===== config.mk =====
export PLATFORM = asap7
export DESIGN_NAME = ram_arbiter
export DESIGN_NICKNAME = d
export VERILOG_FILES = /design/src/rtl/ram_arb_pkg.sv /design/src/rtl/ram_arb_pick.sv /design/src/rtl/ram_arbiter.sv
export SDC_FILE = /design/constraint.sdc
export NUM_CORES = 1
export LEC_CHECK = 0
export ABC_AREA = 1
export BUFFER_PORTS_ARGS = -buffer_cell BUFx2_ASAP7_75t_R
export CAP_MARGIN = 40
export CORE_UTILIZATION = 45
export CORNER = TC
export DETAILED_ROUTE_END_ITERATION = 8
export GPL_ROUTABILITY_DRIVEN = 0
export GPL_TIMING_DRIVEN = 0
export HOLD_SLACK_MARGIN = 12.0
export PLACE_DENSITY_LB_ADDON = 0.05
export SLEW_MARGIN = 20
export SYNTH_ARGS = -nofsm -noshare
export SYNTH_HDL_FRONTEND = slang
export SYNTH_SLANG_ARGS = --single-unit

===== constraint.sdc =====
# times in ps, capacitances in fF
create_clock -name clk -period 210 [get_ports clk]
set_input_delay 21 -clock clk [delete_from_list [all_inputs] [get_ports clk]]
set_output_delay 21 -clock clk [all_outputs]
set_load 1 [all_outputs]

===== src/rtl/ram_arb_pkg.sv =====
// ram_arb_pkg: state encoding, port indices and default widths shared by ram_arbiter and ram_arb_pick
package ram_arb_pkg;
  typedef enum logic [1:0] {IDLE, ISSUE, DONE} state_t;
  localparam logic PORT_A = 1'b0;
  localparam logic PORT_B = 1'b1;
  localparam int ADDR_W = 11;
  localparam int DATA_W = 8;
endpackage


===== src/rtl/ram_arb_pick.sv =====
// ram_arb_pick: combinational grant select and next starvation count.
// RAM_ARB_RR_EN defined selects round-robin; otherwise A has fixed priority with a B starvation limit.
module ram_arb_pick import ram_arb_pkg::*; #(
  parameter int STARVE_MAX = 4
) (
  input  logic       i_a_req,
  input  logic       i_b_req,
  input  logic       i_last_winner,
  input  logic [3:0] i_starve_cnt,
  output logic       o_winner,
  output logic [3:0] o_starve_next
);
  logic w_tie_b;
  logic w_unused;
`ifdef RAM_ARB_RR_EN
  assign w_unused = ^{i_starve_cnt, STARVE_MAX[0]};
  assign w_tie_b = (i_last_winner == PORT_A);
  assign o_starve_next = '0;
`else
  assign w_unused = i_last_winner;
  assign w_tie_b = (i_starve_cnt == 4'(STARVE_MAX));
  // any B grant or an absent B request clears the count; an A grant over a waiting B bumps it
  assign o_starve_next = (!i_b_req || o_winner == PORT_B) ? 4'd0 : i_starve_cnt + 4'd1;
`endif
  always_comb o_winner = !i_a_req ? PORT_B : !i_b_req ? PORT_A : w_tie_b ? PORT_B : PORT_A;
endmodule


===== src/rtl/ram_arbiter.sv =====
// ram_arbiter: shares one single-port block RAM between port A (favoured) and port B, one access per 3 cycles.
// Define RAM_ARB_RR_EN for round-robin arbitration instead of fixed A priority.
module ram_arbiter #(
  parameter int ADDR_W     = ram_arb_pkg::ADDR_W,
  parameter int DATA_W     = ram_arb_pkg::DATA_W,
  parameter int STARVE_MAX = 4
) (
  input  logic              clk,
  input  logic              reset_n,
  input  logic              a_req,
  input  logic              a_we,
  input  logic [ADDR_W-1:0] a_addr,
  input  logic [DATA_W-1:0] a_wdata,
  output logic [DATA_W-1:0] a_rdata,
  output logic              a_ack,
  input  logic              b_req,
  input  logic              b_we,
  input  logic [ADDR_W-1:0] b_addr,
  input  logic [DATA_W-1:0] b_wdata,
  output logic [DATA_W-1:0] b_rdata,
  output logic              b_ack,
  output logic              ram_ce,
  output logic              ram_oce,
  output logic              ram_wre,
  output logic [ADDR_W-1:0] ram_ad,
  output logic [DATA_W-1:0] ram_din,
  input  logic [DATA_W-1:0] ram_dout,
  output logic              ram_reset,
  output logic              busy
);
  import ram_arb_pkg::*;
  state_t            r_state;
  state_t            w_next;
  logic              r_winner;
  logic              r_wre;
  logic [ADDR_W-1:0] r_ad;
  logic [DATA_W-1:0] r_din;
  logic [DATA_W-1:0] r_a_rdata;
  logic [DATA_W-1:0] r_b_rdata;
  logic [3:0]        r_starve_cnt;
  logic [3:0]        w_starve_next;
  logic              w_winner;
  logic              w_grant;
  logic              w_rd_done;
  ram_arb_pick #(.STARVE_MAX(STARVE_MAX)) u_pick (
    .i_a_req       (a_req),
    .i_b_req       (b_req),
    .i_last_winner (r_winner),
    .i_starve_cnt  (r_starve_cnt),
    .o_winner      (w_winner),
    .o_starve_next (w_starve_next)
  );
  assign w_grant   = (r_state == IDLE) && (a_req || b_req);
  assign w_rd_done = (r_state == DONE) && !r_wre;
  always_ff @(posedge clk) begin
    if (!reset_n) r_state <= IDLE;
    else r_state <= w_next;
  end
  always_comb w_next = (r_state == IDLE) ? (w_grant ? ISSUE : IDLE) : (r_state == ISSUE) ? DONE : IDLE;
  // r_winner doubles as the last-winner history; resetting it to B lets A take the first round-robin tie
  always_ff @(posedge clk) begin
    if (!reset_n) begin
      r_winner     <= PORT_B;
      r_wre        <= 1'b0;
      r_ad         <= '0;
      r_din        <= '0;
      r_a_rdata    <= '0;
      r_b_rdata    <= '0;
      r_starve_cnt <= '0;
    end else begin
      if (w_grant) begin
        r_winner <= w_winner;
        r_wre    <= w_winner ? b_we : a_we;
        r_ad     <= w_winner ? b_addr : a_addr;
        r_din    <= w_winner ? b_wdata : a_wdata;
      end
      if (r_state == IDLE) r_starve_cnt <= w_starve_next;
      if (w_rd_done && r_winner == PORT_A) r_a_rdata <= ram_dout;
      if (w_rd_done && r_winner == PORT_B) r_b_rdata <= ram_dout;
    end
  end
  // read data bypasses the capture register during DONE so it is valid alongside ack
  always_comb begin
    ram_ce    = (r_state == ISSUE);
    ram_oce   = 1'b1;
    ram_wre   = r_wre;
    ram_ad    = r_ad;
    ram_din   = r_din;
    ram_reset = ~reset_n;
    busy      = (r_state != IDLE);
    a_ack     = (r_state == DONE) && (r_winner == PORT_A);
    b_ack     = (r_state == DONE) && (r_winner == PORT_B);
    a_rdata   = (w_rd_done && r_winner == PORT_A) ? ram_dout : r_a_rdata;
    b_rdata   = (w_rd_done && r_winner == PORT_B) ? ram_dout : r_b_rdata;
  end
endmodule


===== asap7_excerpts/config.mk =====
# Excerpt of asap7/config.mk
# A value set with ?= is a default, which the design's own settings replace.
export DONT_USE_CELLS          = *x1p*_ASAP7* *xp*_ASAP7*
export DONT_USE_CELLS          += SDF* ICG*
export IO_PLACER_H             ?= M4
export IO_PLACER_V             ?= M5
export PLACE_DENSITY ?= 0.60
export MIN_ROUTING_LAYER       ?= M2
export MIN_CLK_ROUTING_LAYER   ?= M4
export MAX_ROUTING_LAYER       ?= M7

===== asap7_excerpts/tech.lef =====
# Excerpt of asap7/lef/asap7_tech_1x_201209.lef
LAYER M2
  TYPE ROUTING ;
  DIRECTION HORIZONTAL ;
  WIDTH 0.018 ;
  PITCH 0.045 0.036 ;
END M2
LAYER M3
  TYPE ROUTING ;
  DIRECTION VERTICAL ;
  PITCH 0.036 ;
  WIDTH 0.018 ;
END M3
LAYER M4
  TYPE ROUTING ;
  DIRECTION HORIZONTAL ;
  PITCH 0.048 ;
  WIDTH 0.024 ;
END M4
LAYER M5
  TYPE ROUTING ;
  DIRECTION VERTICAL ;
  PITCH 0.048 ;
  WIDTH 0.024 ;
END M5
LAYER M6
  TYPE ROUTING ;
  DIRECTION HORIZONTAL ;
  PITCH 0.064 ;
  WIDTH 0.032 ;
END M6
LAYER M7
  TYPE ROUTING ;
  DIRECTION VERTICAL ;
  PITCH 0.064 ;
  WIDTH 0.032 ;
  TYPE ROUTING ;
  DIRECTION VERTICAL ;
END M7
# Excerpt of asap7/lef/asap7sc7p5t_28_R_1x_220121a.lef
SITE asap7sc7p5t
  CLASS CORE ;
  SIZE 0.054 BY 0.270 ;
END asap7sc7p5t

===== asap7_excerpts/setRC.tcl =====
# Excerpt of asap7/setRC.tcl
# kohm/um and fF/um, for estimates until the routed wires are extracted.
set_layer_rc -layer M2 -resistance 4.62311E-02 -capacitance 1.84542E-01
set_layer_rc -layer M3 -resistance 3.63251E-02 -capacitance 1.53955E-01
set_layer_rc -layer M4 -resistance 2.03083E-02 -capacitance 1.89434E-01
set_layer_rc -layer M5 -resistance 1.93005E-02 -capacitance 1.71593E-01
set_layer_rc -layer M6 -resistance 1.18619E-02 -capacitance 1.76146E-01
set_layer_rc -layer M7 -resistance 1.25311E-02 -capacitance 1.47030E-01
set_wire_rc -signal -resistance 3.23151E-02 -capacitance 1.73323E-01
set_wire_rc -clock -resistance 5.13971E-02 -capacitance 1.44549E-01

===== asap7_excerpts/cells.lib =====
/* Excerpt of the cell library that the flow read, with its values unchanged. Cells: for some kinds
   of gate, the type with the most total area after synthesis (run 1). It also covers part of the
   worst setup path after layout (run 1). Delay tables are given for some arcs of that path, cut to
   the rows and columns near its slews and loads. The other tables are samples, cut to their first
   index points. Units and nominal conditions, the same in each file, are given once. Other cells,
   attributes and tables are omitted. */
/* asap7/lib/NLDM/asap7sc7p5t_AO_RVT_TT_nldm_211120.lib.gz */
library (asap7sc7p5t_AO_RVT_TT_nldm_211120) {
  delay_model : table_lookup;
  capacitive_load_unit (1,ff);
  leakage_power_unit : "1pW";
  time_unit : "1ps";
  voltage_unit : "1V";
  nom_temperature : 25;
  nom_voltage : 0.7;
  operating_conditions (PVT_0P7V_25C) {
    process : 1;
    temperature : 25;
    voltage : 0.7;
  }
  power_lut_template (power_template_7x7_x1) {
    variable_1 : input_transition_time;
    variable_2 : total_output_net_capacitance;
  }
  cell (AOI21x1_ASAP7_75t_R) {
    area : 0.11664;
    leakage_power () {
      value : 126.959;
    }
    pin (Y) {
      direction : output;
      function : "(!A1 * !B) + (!A2 * !B)";
      internal_power () {
        related_pin : "B";
        when : "(!A1 * !A2)";
        rise_power (power_template_7x7_x1) {
          index_1 ("5, 10, 20");
          index_2 ("0.36, 0.72");
          values ( \
            "0.253657, 0.257604", \
            "0.247912, 0.252821", \
            "0.24765, 0.247589" \
          );
        }
      }
    }
    pin (A1) {
      direction : input;
      capacitance : 1.11252;
      rise_capacitance : 1.09883;
      fall_capacitance : 1.11252;
    }
    pin (A2) {
      direction : input;
      capacitance : 0.963289;
      rise_capacitance : 0.963289;
      fall_capacitance : 0.962465;
    }
    pin (B) {
      direction : input;
      capacitance : 1.13437;
      rise_capacitance : 1.13437;
      fall_capacitance : 1.1324;
    }
  }
}
/* asap7/lib/NLDM/asap7sc7p5t_INVBUF_RVT_TT_nldm_220122.lib.gz */
library (asap7sc7p5t_INVBUF_RVT_TT_nldm_211120) {
  lu_table_template (delay_template_7x7_x1) {
    variable_1 : input_net_transition;
    variable_2 : total_output_net_capacitance;
  }
  cell (BUFx3_ASAP7_75t_R) {
    area : 0.08748;
    pin (Y) {
      direction : output;
      function : "A";
      timing () {
        related_pin : "A";
        timing_sense : positive_unate;
        timing_type : combinational;
        cell_rise (delay_template_7x7_x1) {
          index_1 ("5, 10, 20");
          index_2 ("1.44, 2.88");
          values ( \
            "15.3359, 17.743", \
            "17.108, 19.5031", \
            "20.3993, 22.7706" \
          );
        }
      }
    }
    pin (A) {
      direction : input;
      capacitance : 0.62959;
      rise_capacitance : 0.62959;
      fall_capacitance : 0.629566;
    }
  }
  cell (INVx2_ASAP7_75t_R) {
    area : 0.05832;
    pin (Y) {
      direction : output;
      function : "!A";
      timing () {
        related_pin : "A";
        timing_sense : negative_unate;
        timing_type : combinational;
        cell_rise (delay_template_7x7_x1) {
          index_1 ("10, 20, 40");
          index_2 ("2.88, 5.76");
          values ( \
            "11.1874, 16.9408", \
            "14.8192, 20.7805", \
            "20.0835, 27.8112" \
          );
        }
      }
    }
    pin (A) {
      direction : input;
      capacitance : 1.19281;
      rise_capacitance : 1.19281;
      fall_capacitance : 1.19161;
    }
  }
}
/* asap7/lib/NLDM/asap7sc7p5t_OA_RVT_TT_nldm_211120.lib.gz */
library (asap7sc7p5t_OA_RVT_TT_nldm_211120) {
  cell (OAI21x1_ASAP7_75t_R) {
    area : 0.11664;
    leakage_power () {
      value : 140.085;
    }
    pin (Y) {
      direction : output;
      function : "(!A1 * !A2) + (!B)";
    }
    pin (A1) {
      direction : input;
      capacitance : 1.1124;
      rise_capacitance : 1.1124;
      fall_capacitance : 1.09705;
    }
    pin (A2) {
      direction : input;
      capacitance : 0.952497;
      rise_capacitance : 0.952497;
      fall_capacitance : 0.952422;
    }
    pin (B) {
      direction : input;
      capacitance : 1.25069;
      rise_capacitance : 1.24855;
      fall_capacitance : 1.25069;
    }
  }
}
/* asap7/lib/NLDM/asap7sc7p5t_SEQ_RVT_TT_nldm_220123.lib */
library (asap7sc7p5t_SEQ_RVT_TT_nldm_220123) {
  lu_table_template (delay_template_7x7) {
    variable_1 : input_net_transition;
    variable_2 : total_output_net_capacitance;
  }
  power_lut_template (passive_power_template_7x1) {
    variable_1 : input_transition_time;
  }
  cell (DFFHQNx1_ASAP7_75t_R) {
    area : 0.2916;
    leakage_power () {
      value : 229.737;
    }
    pin (QN) {
      direction : output;
      function : "IQN";
      timing () {
        related_pin : "CLK";
        timing_sense : non_unate;
        timing_type : rising_edge;
        cell_fall (delay_template_7x7) {
          index_1 ("40, 80");
          index_2 ("1.44, 2.88");
          values ( \
            "61.2689, 69.5821", \
            "69.0054, 77.3232" \
          );
        }
      }
    }
    pin (CLK) {
      direction : input;
      capacitance : 0.474736;
      rise_capacitance : 0.474467;
      fall_capacitance : 0.474736;
      internal_power () {
        when : "(!D * !QN)";
        fall_power (passive_power_template_7x1) {
          index_1 ("5, 10, 20");
          values ( \
            "0.573837, 0.570405, 0.564506" \
          );
        }
      }
    }
    pin (D) {
      direction : input;
      capacitance : 0.558822;
      rise_capacitance : 0.558822;
      fall_capacitance : 0.555706;
    }
    ff (IQN,IQNN) {
      clocked_on : "CLK";
      next_state : "!D";
    }
  }
}
/* asap7/lib/NLDM/asap7sc7p5t_SIMPLE_RVT_TT_nldm_211120.lib.gz */
library (asap7sc7p5t_SIMPLE_RVT_TT_nldm_211120) {
  lu_table_template (delay_template_7x7_x1) {
    variable_1 : input_net_transition;
    variable_2 : total_output_net_capacitance;
  }
  cell (AND3x4_ASAP7_75t_R) {
    area : 0.20412;
    pin (Y) {
      direction : output;
      function : "(A * B * C)";
      timing () {
        related_pin : "A";
        timing_sense : positive_unate;
        timing_type : combinational;
        cell_rise (delay_template_7x7_x1) {
          index_1 ("10, 20, 40");
          index_2 ("2.88, 5.76, 11.52");
          values ( \
            "26.796, 30.8637, 37.8794", \
            "29.6881, 33.8923, 40.8977", \
            "35.2086, 39.3627, 46.4841" \
          );
        }
      }
    }
    pin (A) {
      direction : input;
      capacitance : 0.994911;
      rise_capacitance : 0.993495;
      fall_capacitance : 0.994911;
    }
    pin (B) {
      direction : input;
      capacitance : 0.952843;
      rise_capacitance : 0.952843;
      fall_capacitance : 0.916372;
    }
    pin (C) {
      direction : input;
      capacitance : 0.984791;
      rise_capacitance : 0.984791;
      fall_capacitance : 0.947261;
    }
  }
  cell (NAND2x2_ASAP7_75t_R) {
    area : 0.1458;
    leakage_power () {
      value : 182.471;
    }
    pin (Y) {
      direction : output;
      function : "(!A) + (!B)";
      timing () {
        related_pin : "B";
        timing_sense : negative_unate;
        timing_type : combinational;
        cell_fall (delay_template_7x7_x1) {
          index_1 ("10, 20, 40");
          index_2 ("1.44, 2.88");
          values ( \
            "8.28015, 10.4692", \
            "10.3667, 13.2746", \
            "13.0418, 17.0663" \
          );
        }
      }
    }
    pin (A) {
      direction : input;
      capacitance : 1.92205;
      rise_capacitance : 1.92205;
      fall_capacitance : 1.84754;
    }
    pin (B) {
      direction : input;
      capacitance : 2.03952;
      rise_capacitance : 2.03814;
      fall_capacitance : 2.03952;
    }
  }
}

# The excerpt's cells in the synthesized netlist (run 1)
# synth_cell_usage
cell	n	total_area_um2
DFFHQNx1	43	12.539
AOI21x1	60	6.998
OAI21x1	23	2.683
NAND2x2	17	2.479
BUFx3	6	0.525
INVx2	1	0.058
other types (16)	124	10.512
total	274	35.794

# Worst setup path after layout (run 1), arc by arc
# Extracted parasitics: loads include the wires, and delays are computed at the effective capacitance, not at the whole load.
# layout_launch
kind	register to output
launch_clock_arrival_ps	57.3
# layout_path_arcs
cell	pins	edges	wire_delay_in_ps	input_transition_ps	fanout	load_cap_fF	cell_delay_ps	t_out_ps
DFFHQNx1	CLK -> QN	rise -> fall	0.0	43.2	2	1.97	64.9	122.1
INVx2	A -> Y	fall -> rise	0.1	29.3	3	2.91	17.2	139.5
AND3x4	A -> Y	rise -> rise	0.3	20.2	2	2.49	29.1	168.9
AND2x6	B -> Y	rise -> rise	0.2	13.7	8	16.34	34.1	203.3
NAND2x2	B -> Y	rise -> fall	2.3	33.4	2	2.51	14.7	220.3
NAND2x1	A -> Y	fall -> rise	0.3	17.2	1	0.66	14.5	235.1
BUFx3	A -> Y	rise -> rise	0.0	14.3	1	1.13	18.0	253.1
# layout_path_end
arrival_time_ps	253.2
required_time_ps	189.0
path_slack_ps	-64.2

==> impl_metrics.yaml, run 1 <==
global_routing:
  grt_pass1_vias: 3357
  use_m3_pct: 19.8
  grt_pass1_wl_um: 1490
  top_usage_layer: "M2"
  grt_max_degree: 14
  grt_util_m4_pct: 3.04
  grt_use_m2_pct: 20.0
  grt-ovfl-total: 0
  grt_usage_pct: 9.58
critical_path:
  worstPathMaxFanout: 8
  cp.arrival_ps: 253
  path_class: "reg2out"
  cp-end-kind: "primary output"
  crit_required_ps: 189
  cp-start-kind: "register"
sta:
  fmax_mhz: 3650
  setup_slack_ps: -64.2
  fin_crit_sh_pct: 131
  rsz0062_at_grt: "yes"
  finalHoldWorstSlack_ps: 12.7
  hold_viol: 0
  skew_ps: 5.81
  tightest_slew_ps: 67.0
  fin_crit_ps: 274
  maxSlewHeadroom_pct: 79.1
  setup_viol: 45
  maxSlewViolCount: 0
die:
  dieArea_um2: 119
  core-area_um2: 76.5
  io_pins: 94
  die_h_um: 10.9
  num_rows: 32
  start_util_pct: 46.8
  fp.dieW_um: 10.9
placement:
  place_area_um2: 44.4
  port-buffer-count: 92
  dp_hpwl_um: 580
  post-place-cells: 430
logic_synthesis:
  synth_area_um2: 35.8
  ys_types: 22
  synth.avg_cell_area_um2: 0.131
  yosys.area.top_type: "DFFHQNx1"
  synth_top_area_share_pct: 35.0
  ys_seq_elements: 43
  synth_area_leaders: "DFFHQNx1, AOI21x1, AO21x1"
  syn_inst: 274
  postSynthNetCount: 326
  yosysSeqAreaShare_pct: 35.0
  synth_warnings: 1
detailed_routing:
  drc: 0
  vias: 3504
  drt_first_pass_iters: 2
  wl_um: 963
  routedWlPerCell_um: 1.60
  ant_nets: 0
  drtIter0Drc: 51
  vias_per_cell: 5.82
clock_tree:
  numCtsBuffers: 5
  clk_pin_slew_ps: 43
  cts-root-buf: "BUFx2"
  cts_tree: "done"
  cts_buffer_depth: 2
  htreeDepth: 2
  clk_latency_ps: 57
  cts_sinks: 43
finish:
  design_area_um2: 60.1
  postLayoutCoreUtil_pct: 78.5
  drive_gt1_share_pct: 58.9
  final_cells: 602
  antenna_cells: 0
  syn_to_final_growth_pct: 67.8
  fin_nets: 589
  layout_commonest_cell: "BUFx2"
  final_cell_mix: "BUFx2, AOI21x1, BUFx3, DFFHQNx1, AO21x1"
power:
  powerDensity_nw_per_um2: 11500
  ir_drop_mv: 5.66
  design_power_total_uw: 691
  leakage_uw: 0.0590
status:
  violations: "negative setup slack"
  status: "finished with violations"
flow_run:
  cap_violations: 0
min_path:
  hold_class: "in2reg"
[worst paths after layout]
kind / endpoint / from / slack [ps] / cells after the start
hold / removal: ram_ad[3] / a_addr[3] / 13 / 5
setup reg to reg: ram_ad[0] / r_state[0] / -24 / 7
setup / recovery: b_rdata[3] / r_state[1] / -64 / 6
hold reg to reg: r_a_rdata[0] / r_a_rdata[0] / 64 / 2
[stage by stage]
stage / worst slack (ps) / TNS [ps]
floorplan: -3.75 / -51.7
global placement: -25.8 / -726
detailed placement: -26.8 / -787
CTS: -73.1 / -1594
global route: -72.5 / -1884
finish: -64.2 / -1511
[registers in the layout (all words and copies together) (netlist names)]
| name | flops |
|---|---|
| r_winner | 1 |
| r_starve_cnt | 4 |
| ram_wre | 1 |
| ram_din | 8 |
| r_b_rdata | 8 |
| ram_ad | 11 |
| r_state | 2 |
| r_a_rdata | 8 |
[worst max-delay path, cell delays in order (launching register included)]
cell and delay, ps:
DFFHQNx1 65, INVx2 17, AND3x4 29, AND2x6 34
NAND2x2 15, NAND2x1 14, BUFx3 18
[logic make-up after synthesis]
family / after synthesis / synth area share [%]
flip-flops: 43 / 35.0
buffers and inverters: 49 / 9.98
AO/OA/AOI/OAI: 122 / 36.9
other: 1 / 0.122
AND/OR/NAND/NOR: 59 / 18.0
[what timing repair did]
item	4_1_cts	5_1_grt
pin swaps	13	20
cloned	5	0
gates resized for setup	40	13
hold buffers	101	21
setup endpoints to repair	57	57
endpoints found under the hold margin	40	19
setup buffers	26	15
[Yosys cell counts (all sizes together)]
| cell type | count |
|---|---|
| OAI21 | 23 |
| AND2 | 6 |
| OA21 | 1 |
| AO21 | 37 |
| AND3 | 3 |
| NOR2 | 8 |
| TIEHI | 1 |
| AOI211 | 1 |
| BUF | 21 |
| DFFHQN | 43 |
| NAND2 | 40 |
| INV | 28 |
| AOI21 | 60 |
| NAND3 | 2 |
[report_power, final]
part	internal [uW]	switching [uW]	total, uW	leakage (uW)
Clock	88.5	84.8	173	0.00133
Combinational	135	110	245	0.0481
Sequential	264	9.08	273	0.00961
[routing by layer]
layer | part of all wire (%) | wire length, um
M2 | 37 | 359
M5 | 5.4 | 52
M3 | 50 | 484
M7 | 0 | 0
M4 | 6.7 | 65
M6 | 0 | 0
[layout make-up]
| cell class | count | area [um2] |
|---|---|---|
| Tap cell | 64 | 1.87 |
| Inverter | 28 | 1.25 |
| Tie cell | 1 | 0.0437 |
| Fill cell | 359 | 16.4 |
| Clock buffer | 8 | 1.04 |
| Timing Repair Buffer | 258 | 20.7 |
| Sequential cell | 43 | 12.5 |
| Multi-Input combinational cell | 181 | 20.3 |
| Buffer | 19 | 2.33 |
No activity file was read; power rests on OpenSTA's default activity.
==> run 2: changes to the inputs <==
- clock period: 210 -> 300 ps (I/O delays scaled with it)
==> run 2 against run 1 <==
Compared with the run above:
- the flow now finishes without violations
- sequential power down 30%
- utilization down 7.3 points
- sequential share of layout area up 2.2 points
- hold slack better by 6.8 ps
- critical path depth unchanged
- register-to-register slack better by 76 ps
- final cell count down 8.0%
- largest cell class is now multi-input combinational cells
==> impl_metrics.yaml, run 2 (synthesis results as in run 1) <==
critical_path:
  worstPathMaxFanout: 8
  slowest_delay_ps: 73
  critPathBufInv: 2
  timing.rr.start: "r_state[0]"
  r2r-end: "ram_ad[1]"
  path_cells: "INVx2 > AND3x4 > AND2x6 > NAND2x2 > NAND2x1 > BUFx3"
  crit_required_ps: 270
  cp.arrival_ps: 263
  reg2reg_depth: 7
  cp-start-kind: "register"
  critPathSlowestCell: "DFFHQNx1"
  crit_family: "simple AND/OR/NAND/NOR gates"
  r2r_slack_ps: 52
  cp-end-kind: "primary output"
  path_class: "reg2out"
global_routing:
  grt_usage_pct: 8.71
  grt_max_degree: 14
  grt_pass1_wl_um: 1370
  grt-ovfl-total: 0
  grt_pass1_vias: 3253
clock_tree:
  numCtsBuffers: 5
  cts_sinks: 43
  cts_buffer_depth: 2
  cts-root-buf: "BUFx2"
  htreeDepth: 2
  cts_tree: "done"
  clk_latency_ps: 56
  clk_pin_slew_ps: 38
sta:
  skew_ps: 5.26
  rsz0062_at_grt: "yes"
  fin_crit_sh_pct: 97.5
  setup_viol: 0
  maxSlewHeadroom_pct: 79.2
  hold_viol: 0
  finalHoldWorstSlack_ps: 19.4
  fin_crit_ps: 293
  maxSlewViolCount: 0
  fmax_mhz: 3420
  tightest_slew_ps: 66.5
finish:
  syn_to_final_growth_pct: 52.1
  antenna_cells: 0
  final_cell_mix: "BUFx2, AOI21x1, BUFx3, DFFHQNx1, AO21x1"
  layout_commonest_cell: "BUFx2"
  final_cells: 554
  drive_gt1_share_pct: 54.1
  largest_reg_flops: 11
  n_fill_cell: 425
  fin_nets: 541
die:
  die_h_um: 10.9
  dieArea_um2: 119
  core-area_um2: 76.5
  fp.dieW_um: 10.9
  start_util_pct: 46.8
  num_rows: 32
  io_pins: 94
power:
  powerDensity_nw_per_um2: 7890
  ir_drop_mv: 2.80
  leakage_uw: 0.0524
min_path:
  hold_class: "in2reg"
  hold_depth: 5
  min_to: "r_starve_cnt[0]"
  hp-start: "b_req"
placement:
  post-place-cells: 430
  port-buffer-count: 92
  dp_hpwl_um: 572
detailed_routing:
  wl_m4_um: 72
  routedWlPerCell_um: 1.51
  wl_um: 838
  drt_first_pass_iters: 2
  ant_nets: 0
  m2_length_um: 313
  drc: 0
  vias: 3199
  drtIter0Drc: 25
  vias_per_cell: 5.77
  m3WireLength_um: 409
flow_run:
  cap_violations: 0
status:
  status: "finished clean"
[run 2: worst max path at each step]
stage	startpoint	end	cells after the start
2_1_floorplan	r_state[1]	a_rdata[0]	6
3_3_place_gp	r_state[1]	a_rdata[3]	7
3_5_place_dp	r_state[1]	a_rdata[3]	7
4_1_cts	r_state[1]	a_rdata[3]	7
5_1_grt	r_state[1]	a_rdata[3]	6
6_report	r_state[1]	a_rdata[3]	6
[run 2: metrics by stage]
| stage | instance area (um2) | setup WS (ps) | utilization (%) | total power (uW) | setup TNS [ps] |
|---|---|---|---|---|---|
| finish | 54.5 | 7.36 | 71.2 | 430 | 0 |
| CTS | 53.8 | -3.70 | 70.3 | 430 | -40.1 |
| global route | 54.5 | -6.41 | 71.2 | 443 | -29.0 |
| detailed placement | 44.4 | 47.9 | 58.0 | 313 | 0 |
| floorplan | 35.8 | 76.6 | - | 275 | 0 |
| global placement | 44.4 | 48.1 | 58.0 | 312 | 0 |
[run 2: timing repair]
item | CTS | global route
resized for setup | 18 | 5
pin swaps | 16 | 7
setup endpoints to repair | 16 | 16
setup buffers | 18 | 7
gates cloned | 0 | 0
hold endpoints to repair | 40 | 1
hold buffers | 92 | 1
[run 2: cell type report]
cell class,count,area [um2],area share (%)
inverters,28,1.24,2.28
flip-flops and latches,43,12.6,23.1
tie cells,1,0.0437,0.0803
clock inverters,1,0.0729,0.134
multi-input cells,181,19.9,36.5
clock buffers,7,0.685,1.26
plain buffers,19,2.07,3.80
repair buffers,210,16.0,29.4
well taps,64,1.87,3.43
[run 2: where the power goes]
group	switching [uW]	leakage [uW]	internal (uW)
Sequential	6.85	0.00966	185
Clock	56.6	0.000861	38.4
Combinational	69.0	0.0418	74.0
Total	132	0.0524	297
[run 2: per-layer routing]
layer	GRT usage (%)	share of wire [%]
M2	17.8	37
M5	3.19	5.0
M6	0	0
M4	3.48	8.6
M3	17.9	49
M7	0	0
[run 2: worst register-to-register path, stage by stage (launching register included)]
cell and delay (ps):
DFFHQNx2 82, NAND2x2 32, AO21x1 25, BUFx6f 24, BUFx6f 28, AOI21x1 15, AOI21x1 14, BUFx2 19
==> run 3: changes to the inputs <==
- CORE_ASPECT_RATIO: unset -> 1.4
==> run 3 against run 2 <==
Compared with the run above:
- via count fell by 2.9%
- sequential share of layout area rose by 0.49 points
- worst setup slack improved by 6.2 ps
- clock power fell by 7.3%
- global-route usage rose by 0.098 points
- first-iteration DRC count fell by 40%
- critical path type unchanged
- utilization fell by 2.0 points
- cell area fell by 2.2%
- die area rose by 0.42%
==> impl_metrics.yaml, run 3 (synthesis results as in run 1) <==
sta:
  maxSlewViolCount: 0
  hold_viol: 0
  tightest_slew_ps: 66.5
  setup_viol: 0
  skew_ps: 5.48
  rsz0062_at_grt: "no"
  fmax_mhz: 3490
  tns_ps: 0
  finalHoldWorstSlack_ps: 18.0
  fin_crit_sh_pct: 95.5
  fin_crit_ps: 286
  maxSlewHeadroom_pct: 79.2
global_routing:
  grt_max_degree: 13
  grt_pass1_vias: 3268
  grt-ovfl-total: 0
  grt_pass1_wl_um: 1350
  grt_usage_pct: 8.81
detailed_routing:
  routedWlPerCell_um: 1.49
  vias_per_cell: 5.60
  drc: 0
  drt_first_pass_iters: 2
  ant_nets: 0
  m3WireLength_um: 431
  drtIter0Drc: 15
  wl_m4_um: 50
  routed.top_layer: "M5"
  m2_length_um: 282
  vias: 3107
  wl_um: 825
critical_path:
  cp.arrival_ps: 256
  cp-end-kind: "primary output"
  slowest_delay_ps: 64
  crit_required_ps: 270
  worstSetupStartpoint: "r_state[1]"
  cp-start-kind: "register"
  timing.rr.start: "r_state[1]"
  critPathBufInv: 2
  reg2reg_depth: 9
  r2r_slack_ps: 37
  crit_cells: 6
  path_cells: "INVx2 > AND3x1 > AND2x6 > NAND2x2 > NAND2x1 > BUFx2"
  crit_family: "simple AND/OR/NAND/NOR gates"
  critPathSlowestCell: "DFFHQNx1"
  critPathCapture: "a_rdata[1]"
  r2r-end: "ram_din[1]"
  path_class: "reg2out"
  worstPathMaxFanout: 8
finish:
  final_cells: 555
  syn_to_final_growth_pct: 48.8
  layout_commonest_cell: "BUFx2"
  final_cell_mix: "BUFx2, AOI21x1, DFFHQNx1, AO21x1, INVx1"
  antenna_cells: 0
  fin_nets: 530
  drive_gt1_share_pct: 52.4
  largest_reg_flops: 11
die:
  dieArea_um2: 120
  num_rows: 38
  core-area_um2: 77.0
  fp.dieW_um: 9.54
  die_h_um: 12.6
  io_pins: 94
  start_util_pct: 46.5
power:
  switchingPower_uw: 131
  intPower_uw: 291
  pwr-share-clk_pct: 20.9
  powerDensity_nw_per_um2: 7920
  leakage_uw: 0.0479
  p_seq_share_pct: 45.2
  swShare_pct: 31.1
  combinationalPowerShare_pct: 33.9
  ir_drop_mv: 2.57
placement:
  dp_hpwl_um: 599
  post-place-cells: 442
  port-buffer-count: 92
min_path:
  hold_class: "in2reg"
  hold_depth: 5
clock_tree:
  clk_latency_ps: 56
  cts-root-buf: "BUFx2"
  cts_sinks: 43
  numCtsBuffers: 5
  htreeDepth: 2
  cts_buffer_depth: 2
  cts_tree: "done"
  clk_pin_slew_ps: 40
status:
  status: "finished clean"
flow_run:
  cap_violations: 0
==> run 3: changes by cell type in the layout (fill, tap and decap cells not counted), sizes merged <==
cell / before / now
BUF: 236 / 226
INV: 29 / 28
==> run 3: how the worst min path moves through the flow <==
stage	from	to	slack, ps
after global routing	ram_dout[0]	r_a_rdata[0]	15
after detailed placement	b_wdata[1]	ram_din[1]	52
after floorplan	reset_n	r_starve_cnt[0]	30
final	b_req	r_starve_cnt[0]	18
after CTS	reset_n	r_state[1]	12
after global placement	b_wdata[5]	ram_din[5]	51
==> run 3: final cells by class <==
| class | count | area [um2] |
|---|---|---|
| tap | 76 | 2.22 |
| fill | 451 | 23.8 |
| inverter | 28 | 1.24 |
| multi-input combinational | 181 | 19.7 |
| clock buffer | 8 | 0.671 |
| tie | 1 | 0.0437 |
| timing repair buffer | 199 | 14.8 |
| buffer | 19 | 2.07 |
| sequential | 43 | 12.5 |
==> run 3: per-layer routing <==
layer | global-route usage (%) | up-vias
M7 | 0 | -
M6 | 0 | 0
M5 | 4.62 | 0
M4 | 2.88 | 69
M3 | 19.3 | 129
M2 | 15.9 | 1603
M1 | - | 1306
==> run 3: worst reg2reg max path: cells and delay by family, from the launching register on <==
kind                   cells  stage delay (ps)
flip-flops                 1               64
AO/OA/AOI/OAI              3               67
AND/OR/NAND/NOR            1               15
buffers and inverters      5              105
==> run 3: power by group through the flow <==
stage	Combinational [uW]	Sequential, uW	Clock [uW]
3_3_place_gp	114	199	0
5_1_grt	150	191	94.1
3_5_place_dp	114	199	0
6_report	143	191	88.1
2_1_floorplan	76.7	198	0
4_1_cts	142	191	88.8
==> run 3: repair_timing <==
| action | 4_1_cts | 5_1_grt |
|---|---|---|
| hold buffers | 90 | 8 |
| pin swaps | 0 | 10 |
| resized for setup | 2 | 4 |
| setup buffers | 6 | 3 |
| endpoints found under the hold margin | 40 | 11 |
| setup endpoints to repair | 16 | 16 |
==> run 3: through the flow <==
stage          setup slack (ps)  util, %  total power [uW]  instance area (um2)
6_report                   13.6     69.2               422                 53.3
4_1_cts                    5.35     68.4               421                 52.6
2_1_floorplan              76.6        -               275                 35.8
3_3_place_gp               48.2     58.1               313                 44.7
3_5_place_dp               46.9     58.1               313                 44.7
5_1_grt                   0.711     69.2               436                 53.3
